===== src/rtl/checkout_totalizer.sv =====
// checkout_totalizer: checkout session controller that accepts priced items,
// applies the expiry discount policy, and accumulates a saturating bill.
module checkout_totalizer #(
  parameter int TOTAL_W   = 8,
  parameter int CNT_W     = 5,
  parameter int MAX_ITEMS = 16
) (
  input  logic               clk,
  input  logic               clr,
  input  logic               en,
  input  logic               start,
  input  logic               close,
  input  logic               item_valid,
  input  logic [3:0]         P,
  input  logic [1:0]         V,
  input  logic [11:0]        QR,
  output logic               item_ready,
  output logic [TOTAL_W-1:0] total,
  output logic [CNT_W-1:0]   n_ok,
  output logic [CNT_W-1:0]   n_rej,
  output logic [2:0]         last_code,
  output logic               full,
  output logic               sat,
  output logic               done
);

  typedef enum logic [1:0] {
    IDLE = 2'd0,
    OPEN = 2'd1,
    DONE = 2'd2
  } state_t;

  state_t             state_r;
  logic [TOTAL_W-1:0] total_r;
  logic [CNT_W-1:0]   n_ok_r;
  logic [CNT_W-1:0]   n_rej_r;
  logic [2:0]         last_code_r;
  logic               full_r;
  logic               sat_r;
  logic               done_r;
  logic               item_ready_r;

  logic               good_s;
  logic               room_s;
  logic [3:0]         add_s;
  logic [TOTAL_W:0]   sum_s;
  logic               unused_s;

  // Worth of the presented item and the widened sum used for saturation
  always_comb begin
    good_s = (V == 2'b01) || (V == 2'b10);
    room_s = (n_ok_r != CNT_W'(MAX_ITEMS));
    if (V == 2'b10) begin
      add_s = {1'b0, P[3:1]};
    end else begin
      add_s = P;
    end
    sum_s = {1'b0, total_r} + (TOTAL_W+1)'(add_s);
  end

  // Only the product code field of the lookup word matters here
  assign unused_s = &{1'b0, QR[11:3]};

  // Session FSM with registered Moore outputs; en=0 freezes everything
  always_ff @(posedge clk or negedge clr) begin
    if (!clr) begin
      state_r      <= IDLE;
      total_r      <= {TOTAL_W{1'b0}};
      n_ok_r       <= {CNT_W{1'b0}};
      n_rej_r      <= {CNT_W{1'b0}};
      last_code_r  <= 3'd0;
      full_r       <= 1'b0;
      sat_r        <= 1'b0;
      done_r       <= 1'b0;
      item_ready_r <= 1'b0;
    end else if (en) begin
      case (state_r)
        IDLE: begin
          if (start) begin
            state_r      <= OPEN;
            total_r      <= {TOTAL_W{1'b0}};
            n_ok_r       <= {CNT_W{1'b0}};
            n_rej_r      <= {CNT_W{1'b0}};
            last_code_r  <= 3'd0;
            full_r       <= 1'b0;
            sat_r        <= 1'b0;
            item_ready_r <= 1'b1;
          end
        end
        OPEN: begin
          if (item_valid) begin
            if (good_s && room_s) begin
              n_ok_r      <= n_ok_r + CNT_W'(1);
              full_r      <= ((n_ok_r + CNT_W'(1)) == CNT_W'(MAX_ITEMS));
              last_code_r <= QR[2:0];
              if (sum_s[TOTAL_W]) begin
                total_r <= {TOTAL_W{1'b1}};
                sat_r   <= 1'b1;
              end else begin
                total_r <= sum_s[TOTAL_W-1:0];
              end
            end else if (n_rej_r != {CNT_W{1'b1}}) begin
              n_rej_r <= n_rej_r + CNT_W'(1);
            end
          end
          // A same-cycle item has already been folded in above
          if (close) begin
            state_r      <= DONE;
            item_ready_r <= 1'b0;
            done_r       <= 1'b1;
          end
        end
        DONE: begin
          state_r <= IDLE;
          done_r  <= 1'b0;
        end
        default: begin
          state_r      <= IDLE;
          done_r       <= 1'b0;
          item_ready_r <= 1'b0;
        end
      endcase
    end
  end

  assign item_ready = item_ready_r;
  assign total      = total_r;
  assign n_ok       = n_ok_r;
  assign n_rej      = n_rej_r;
  assign last_code  = last_code_r;
  assign full       = full_r;
  assign sat        = sat_r;
  assign done       = done_r;

endmodule

===== config.mk =====
export PLATFORM = asap7
export DESIGN_NAME = checkout_totalizer
export DESIGN_NICKNAME = d
export VERILOG_FILES = /design/src/rtl/checkout_totalizer.sv
export SDC_FILE = /design/constraint.sdc
export NUM_CORES = 1
export LEC_CHECK = 0
export BUFFER_PORTS_ARGS = -buffer_cell BUFx2_ASAP7_75t_R
export CAP_MARGIN = 20
export CORE_MARGIN = 1
export CORE_UTILIZATION = 53
export CORNER = WC
export CTS_CLUSTER_DIAMETER = 8
export DETAILED_ROUTE_END_ITERATION = 16
export GPL_ROUTABILITY_DRIVEN = 0
export PLACE_DENSITY = 0.8
export SLEW_MARGIN = 10
export SYNTH_ARGS = -nofsm -noshare
export SYNTH_HDL_FRONTEND = slang
export SYNTH_SLANG_ARGS = --single-unit

===== constraint.sdc =====
# times in ps, capacitances in fF
create_clock -name clk -period 1900 [get_ports clk]
set_clock_uncertainty 20 [all_clocks]
set_input_delay 475 -clock clk [delete_from_list [all_inputs] [get_ports clk]]
set_output_delay 475 -clock clk [all_outputs]
set_load 5 [all_outputs]

==> summary.txt, run 1 <==
Final layout
  – Final core utilization: 65.87%
  – Commonest non-fill, non-tap cells in the layout: BUFx2 (42), INVx1 (36), DFFASRHQNx1 (27), TIEHIx1 (27), AO21x1 (23)
  – Layout Nets: 283
  – Fin area: 30.25 sq um
  – Finished Layout Cells: 307
  – Reg area: 10.24 sq um
  – N_diodes: 0
  – FILL cells: 274
  – Commonest non-fill, non-tap cell in the layout: BUFx2
  – Share of layout cells above drive strength 1: 33.46%
  – Synth-to-Final Area Change: 21.63%
  – Multi-input logic area: 12.42 sq um

Route
  – WL M3: 207 um
  – DRT M2 WL: 162 um
  – Remaining DRCs: 0
  – Drt pass-1 iters: 4
  – First-iteration detailed-routing DRC count: 18
  – Routed Antenna Nets: 0
  – M4 wire len: 43 um
  – DR top layer: M5
  – Via count: 1,868
  – Vias/cell: 6.085
  – Mean routed wirelength per cell: 1.407 um
  – Final WL: 432 um

CTS
  – # hold bufs at CTS: 0
  – Buffer depth of the longest clock path: 2
  – Post_cts resized: 0
  – Setup bufs post-CTS: 0
  – Clock Sinks: 27
  – Clk slew on worst S/H paths: 70 ps
  – Root Driver: BUFx2
  – Worst-Skew Late Latency: 76 ps
  – H-tree levels: 1
  – CTS tree: built
  – CTS Buf Count: 3

Synth
  – Ys Warns: 1
  – Post-synth top area share: 41.15%
  – Mean Syn Cell Area: 0.1289 sq um
  – Most area-consuming cells after synthesis: DFFASRHQNx1 (41%), AO21x1 (8.1%), OA21x2 (7.8%)
  – Yosys cell types: 32
  – Post-synthesis register bit count: 27
  – Mapped Cells: 193
  – Seq/Total Area, Yosys: 41.15%
  – Area leader, netlist: DFFASRHQNx1
  – Post-synthesis instance area: 24.87 sq um
  – Synth Flop Type: DFFASRHQNx1
  – Async S/R FF share, synth: 100.0%

Floorplan
  – Die W: 8.850 um
  – Die area: 78.32 sq um
  – Die Ht: 8.850 um
  – Ports: 49
  – Placeable Area: 45.93 sq um
  – Row Count: 25
  – Initial Util: 54.16%

Setup path
  – RR Startpoint: total[0]$_DFFE_PN0P_
  – Setup crit start: V[0]
  – Critical path class: input port to register
  – Crit path capture type: register
  – Startpoint types: input port
  – Arrival @ worst endpoint: 992 ps
  – Required time of the worst setup path: 1954 ps
  – CP max FO: 7

Timing
  – Fin Setup TNS: 0 ps
  – Measured slew at the worst slew-check pin: 179.7 ps
  – Final Setup Violations: 0
  – Final Hold Vio Count: 0
  – Fmax: 1066 MHz
  – Post-route setup slack: 962.0 ps
  – Slew Limit Fails: 0
  – RSZ-0062 raised after global routing: false
  – Tcrit/Tclk final: 49.37%
  – Max_slew headroom: 43.83%
  – Post-layout min period: 938.0 ps
  – Final hold slack: 65.51 ps

Pwr
  – Max VDD drop: 0.0003419 V
  – Tot Pwr: 54.87 uW
  – PD cells: 1814 mW/mm^2
  – Leakage: 316.7 nW

Placed design
  – Hpwl dp: 339.2 um
  – PortBufs: 39
  – Placed cell count: 303
  – Dpl ws: 876.4 ps
  – Placed inst area: 29.83 sq um

GRT
  – First-pass GRT wire length: 722 um
  – Vias in the first global route: 1,772
  – Global Route Usage Sum: 7.000%
  – Largest net degree at the start of global routing: 28
  – Total gr overflow: 0

Worst hold path
  – Hold_sp: done$_DFFE_PN0P_
  – Worst hold path class: register to register

Status
  – Run status: finished, final reports clean

Job
  – Max Cap Viol: 0
==> flip-flops by register name (all words and copies together), names as in the netlist <==
name        flops
done            1
full            1
item_ready      1
last_code       3
n_ok            5
n_rej           5
sat             1
state_r         2
total           8
==> per-layer routing <==
layer | global-route usage (%) | vias up
M7 | 0 | -
M6 | 0 | 0
M5 | 2.679 | 0
M4 | 2.077 | 23
M3 | 13.88 | 103
M2 | 15.48 | 1002
M1 | - | 740
==> layout make-up <==
cell class	instances	share of cell area, %
tie cells	27	3.904
repair buffers	39	9.398
clock buffers	4	1.398
multi-input cells	122	41.06
well taps	50	4.819
flip-flops and latches	27	33.83
inverters	38	5.590
==> synthesized netlist by cell type, types with 2 or more instances <==
cell         count
MAJx2            2
NOR2x1           9
DFFASRHQNx1     27
NAND2x1          9
OR2x2            5
INVx1           36
OA21x2          19
AO21x1          23
OA211x2          5
OAI21x1          8
OR3x1            7
AND2x2           7
INVx2            2
AOI21x1          2
BUFx2            3
AO22x1           5
AND3x1           9
==> cell families (layout without fill, tap and decap cells) <==
logic type / after synthesis / in the layout / share of synthesized area (%)
AND/OR/NAND/NOR: 51 / 51 / 18.58
other: 1 / 27 / 0.1758
buffers and inverters: 43 / 81 / 8.734
AO/OA/AOI/OAI: 66 / 66 / 28.14
XOR/XNOR: 2 / 2 / 1.348
flip-flops: 27 / 27 / 41.15
adder cells (fa/ha/maj): 3 / 3 / 1.876
==> path summary, 6_finish.rpt <==
check	end	slack, ps	cells after the start
max in group asynchronous	total[1]$_DFFE_PN0P_	1415	1
max	total[3]$_DFFE_PN0P_	962	12
min reg2reg	done$_DFFE_PN0P_	66	1
max reg2reg	total[3]$_DFFE_PN0P_	1353	10
min	done$_DFFE_PN0P_	66	1
min in group asynchronous	n_rej[1]$_DFFE_PN0P_	398	1
==> critical path: stages <==
cell	delay (ps)
BUFx2	35
INVx1	26
AND2x2	41
AO21x1	47
FAx1	59
INVx1	39
AND2x2	39
AO221x1	49
OA211x2	56
OR5x1	77
AOI21x1	24
NOR3x1	24
==> power breakdown <==
group	total (mW)	internal (mW)	switching (mW)
clock	0.00681	0.00302	0.00379
sequential	0.0188	0.0151	0.00367
combinational	0.0293	0.0121	0.0169
total	0.0549	0.0302	0.0244
No activity file was read; power rests on OpenSTA's default activity.
==> run 2: changes to the inputs <==
clock period = 890 ps   (was 1900 ps; I/O delays follow)
==> summary.txt, run 2 (synthesis results as in run 1) <==
Status
  – Run status: finished, final reports clean

Timing
  – Post-layout min period: 680.9 ps
  – Tcrit/Tclk final: 76.51%
  – Post-route setup slack: 209.1 ps
  – Final Hold Vio Count: 0
  – Max_slew headroom: 43.32%
  – RSZ-0062 raised after global routing: false
  – Fmax: 1469 MHz
  – Measured slew at the worst slew-check pin: 181.4 ps
  – Final Setup Violations: 0
  – Final hold slack: 65.71 ps
  – Fin Setup TNS: 0 ps
  – Slew Limit Fails: 0

Final layout
  – Max reg flops: 8
  – Finished Layout Cells: 307
  – Synth-to-Final Area Change: 21.63%
  – Share of layout cells above drive strength 1: 33.46%
  – Commonest non-fill, non-tap cells in the layout: BUFx2 (42), INVx1 (36), DFFASRHQNx1 (27), TIEHIx1 (27), AO21x1 (23)
  – Multi-input logic area: 12.42 sq um
  – Reg area: 10.24 sq um
  – Commonest non-fill, non-tap cell in the layout: BUFx2
  – FILL cells: 276
  – Layout Nets: 283
  – N_diodes: 0

CTS
  – Setup bufs post-CTS: 0
  – Clk slew on worst S/H paths: 71 ps
  – H-tree levels: 1
  – CTS tree: built
  – Buffer depth of the longest clock path: 2
  – Clock Sinks: 27
  – CTS Buf Count: 3
  – Root Driver: BUFx2
  – # hold bufs at CTS: 0
  – Post_cts resized: 0
  – Worst-Skew Late Latency: 76 ps

Route
  – M4 wire len: 39 um
  – Drt pass-1 iters: 4
  – Final WL: 432 um
  – WL M3: 204 um
  – DRT M2 WL: 168 um
  – Vias/cell: 6.029
  – Remaining DRCs: 0
  – Mean routed wirelength per cell: 1.407 um
  – Via count: 1,851
  – First-iteration detailed-routing DRC count: 28
  – Routed Antenna Nets: 0

Worst hold path
  – Worst hold path class: register to register

Setup path
  – CP cell instances: BUFx2 -> INVx1 -> AND2x2 -> AO21x1 -> FAx1 -> INVx1 -> AND2x2 -> AO221x1 -> OA211x2 -> OR5x1 -> AOI21x1 -> NOR3x1
  – CP max FO: 7
  – Reg2Reg Setup Slack: 346 ps
  – Startpoint types: input port
  – Required time of the worst setup path: 945 ps
  – Max stage delay on crit path: 77 ps
  – Arrival @ worst endpoint: 736 ps
  – Critical path class: input port to register
  – Crit path capture type: register
  – Slowest-stage cell, CP: OR5x1

Floorplan
  – Die Ht: 8.850 um
  – Die W: 8.850 um
  – Initial Util: 54.16%
  – Ports: 49
  – Die area: 78.32 sq um
  – Placeable Area: 45.93 sq um
  – Row Count: 25

Pwr
  – PD cells: 3867 mW/mm^2
  – Max VDD drop: 0.0007226 V
  – Leakage: 316.7 nW

GRT
  – Vias in the first global route: 1,728
  – Largest net degree at the start of global routing: 28
  – Global Route Usage Sum: 6.954%
  – Total gr overflow: 0
  – First-pass GRT wire length: 709 um

Placed design
  – PortBufs: 39
  – Dpl ws: 123.2 ps
  – Placed cell count: 303
  – Hpwl dp: 336.3 um

Job
  – Max Cap Viol: 0
run 2: cell counts in the layout (fill, tap and decap cells not counted):
No cell type changed its count.
run 2: path summary, 6_finish.rpt:
path                                      start              endpoint  depth (start not counted)
max                                        V[0]  total[3]$_DFFE_PN0P_                         12
min                            done$_DFFE_PN0P_      done$_DFFE_PN0P_                          1
max reg2reg                total[0]$_DFFE_PN0P_  total[3]$_DFFE_PN0P_                         10
min reg2reg                    done$_DFFE_PN0P_      done$_DFFE_PN0P_                          1
max in group asynchronous                   clr  total[1]$_DFFE_PN0P_                          1
min in group asynchronous                   clr  n_rej[1]$_DFFE_PN0P_                          1
run 2: per-stage QoR:
stage                     power, mW  instance area (sq um)  util [%]
final                        0.1170                  30.25     65.87
after global routing         0.1213                  30.25     65.87
after CTS                    0.1174                  30.25     65.87
after detailed placement     0.1030                  29.83     64.95
after global placement       0.1025                  29.83     64.95
after floorplan             0.09018                  26.01         -
run 2: where the power goes:
group | switching (mW) | total, mW | internal, mW | leakage, nW
Clock | 0.00823 | 0.0147 | 0.00645 | 7.07
Sequential | 0.00790 | 0.0401 | 0.0322 | 53.9
Combinational | 0.0361 | 0.0622 | 0.0258 | 256
run 2: final cells by class:
cell class	instances	share of cell area, %
tap	50	4.819
clock buffer	4	1.398
inverter	38	5.590
timing repair buffer	39	9.398
multi-input combinational	122	41.06
tie	27	3.904
sequential	27	33.83
run 2: per-layer routing:
metal | track usage (%) | vias to the layer above | share of wire, %
M4 | 2.077 | 22 | 9.0
M3 | 13.71 | 96 | 47
M6 | 0 | 0 | 0
M7 | 0 | - | 0
M1 | - | 740 | -
M2 | 15.44 | 993 | 39
M5 | 2.679 | 0 | 4.4
run 2: critical path, delay by kind of cell:
kind | cells | cell delay (ps)
AOI/OAI and AO/OA | 4 | 177
buffers and inverters | 3 | 99
and+or+nand+nor | 4 | 181
adders and majority gates | 1 | 56
==> run 3: changes to the inputs <==
CORE_UTILIZATION = 49   (was 53)
PLACE_DENSITY = 0.78   (was 0.8)
clock period = 621 ps   (was 890 ps; I/O delays follow)
==> summary.txt, run 3 (synthesis results as in run 1) <==
Final layout
  – Multi-input logic area: 12.42 sq um
  – Commonest non-fill, non-tap cell in the layout: BUFx2
  – Share of layout cells above drive strength 1: 36.57%
  – Commonest non-fill, non-tap cells in the layout: BUFx2 (53), INVx1 (35), DFFASRHQNx1 (27), TIEHIx1 (27), AO21x1 (23)
  – Synth-to-Final Area Change: 25.21%
  – Layout Nets: 294
  – Max reg flops: 8
  – Final core utilization: 62.71%
  – Reg area: 10.24 sq um
  – N_diodes: 0
  – FILL cells: 304

CTS
  – CTS tree: built
  – Worst-Skew Late Latency: 79 ps
  – Clock Sinks: 27
  – Setup bufs post-CTS: 0
  – CTS Buf Count: 3
  – Clk slew on worst S/H paths: 76 ps
  – H-tree levels: 1
  – Buffer depth of the longest clock path: 2
  – # hold bufs at CTS: 0
  – Post_cts resized: 0
  – Root Driver: BUFx2

Worst hold path
  – Worst hold path class: input port to register

Timing
  – Slew Limit Fails: 0
  – RSZ-0062 raised after global routing: false
  – Post-layout min period: 567.3 ps
  – Final Setup Violations: 0
  – Final Hold Vio Count: 0
  – Tcrit/Tclk final: 91.35%
  – Fmax: 1763 MHz
  – Max_slew headroom: 42.49%
  – Post-route setup slack: 53.72 ps
  – Final hold slack: 62.29 ps
  – Measured slew at the worst slew-check pin: 184.0 ps
  – Fin Setup TNS: 0 ps

Route
  – Mean routed wirelength per cell: 1.416 um
  – First-iteration detailed-routing DRC count: 34
  – Vias/cell: 6.053
  – Routed Antenna Nets: 0
  – Final WL: 453 um
  – Via count: 1,937
  – Drt pass-1 iters: 3
  – Remaining DRCs: 0

Setup path
  – Slowest-stage cell, CP: OA211x2
  – Arrival @ worst endpoint: 597 ps
  – Max stage delay on crit path: 64 ps
  – Startpoint types: input port
  – Critical path class: input port to register
  – Required time of the worst setup path: 650 ps
  – Crit path capture type: register
  – Buffers & Inverters on Critical Path: 2
  – CP most frequent cell: OA21x2
  – CP cell instances: BUFx2 -> AND3x1 -> OA21x2 -> FAx1 -> INVx1 -> AND2x2 -> AO221x1 -> OA21x2 -> NAND2x1 -> OA211x2 -> NOR3x1
  – Critical path's top delay family: compound AO/OA/AOI/OAI gates
  – CP max FO: 5

GRT
  – Total gr overflow: 0
  – First-pass GRT wire length: 777 um
  – Largest net degree at the start of global routing: 28
  – Vias in the first global route: 1,846
  – Global Route Usage Sum: 6.879%

Pwr
  – Leakage: 332.3 nW
  – Max VDD drop: 0.001111 V
  – PD cells: 5338 mW/mm^2
  – Tot Pwr: 166.3 uW

Placed design
  – Hpwl dp: 356.5 um
  – PortBufs: 39
  – Dpl ws: -34.94 ps

Floorplan
  – Ports: 49
  – Initial Util: 50.09%
  – Die area: 83.25 sq um
  – Row Count: 26
  – Placeable Area: 49.66 sq um
  – Die Ht: 9.124 um
  – Die W: 9.124 um

Job
  – Max Cap Viol: 0

Status
  – Run status: finished, final reports clean
==> run 3: cell types whose count changed in the layout (fill, tap and decap cells not counted) <==
cell    delta
BUFx2     +11
INVx4      +1
INVx11     +1
BUFx10     -1
INVx1      -1
==> run 3: power by group <==
group | internal (mW) | total [mW] | switching, mW
sequential | 0.0461 | 0.0574 | 0.0112
clock | 0.00467 | 0.0173 | 0.0126
combinational | 0.0387 | 0.0916 | 0.0526
==> run 3: metal layers <==
| metal | GRT usage (%) | wire (um) | up-vias |
|---|---|---|---|
| M1 | - | - | 761 |
| M2 | 15.66 | 176 | 1055 |
| M3 | 13.87 | 220 | 98 |
| M4 | 1.868 | 39 | 23 |
| M5 | 2.152 | 16 | 0 |
| M6 | 0 | 0 | 0 |
| M7 | 0 | 0 | - |
==> run 3: cell type report <==
type,instances,area share [%]
Inverter,38,5.899
Clock buffer,3,0.7022
Multi-Input combinational cell,122,39.89
Tap cell,52,4.869
Clock inverter,1,0.2809
Tie cell,27,3.792
Sequential cell,27,32.87
Timing Repair Buffer,50,11.70
==> run 3: worst paths after layout <==
path	slack, ps	from	to	cells past startpoint
max	54	V[1]	total[3]$_DFFE_PN0P_	11
min	62	en	done$_DFFE_PN0P_	2
max reg2reg	100	total[0]$_DFFE_PN0P_	total[3]$_DFFE_PN0P_	10
min reg2reg	69	done$_DFFE_PN0P_	done$_DFFE_PN0P_	1
max in group asynchronous	457	clr	n_rej[0]$_DFFE_PN0P_	1
min in group asynchronous	74	clr	total[0]$_DFFE_PN0P_	1
==> run 3: worst reg2reg max path: cells and delay by family (launching register included) <==
family / cells / stage delay [ps]
buf+inv: 2 / 60
flops: 1 / 102
fa+ha+maj: 1 / 35
compound gates: 4 / 204
simple gates: 3 / 82
==> run 3: metrics by stage <==
step,area [sq um],std cells
after detailed placement,30.84,316
final,31.14,320
after global placement,30.84,316
after floorplan,26.20,219
after CTS,31.14,320
after global routing,31.14,320
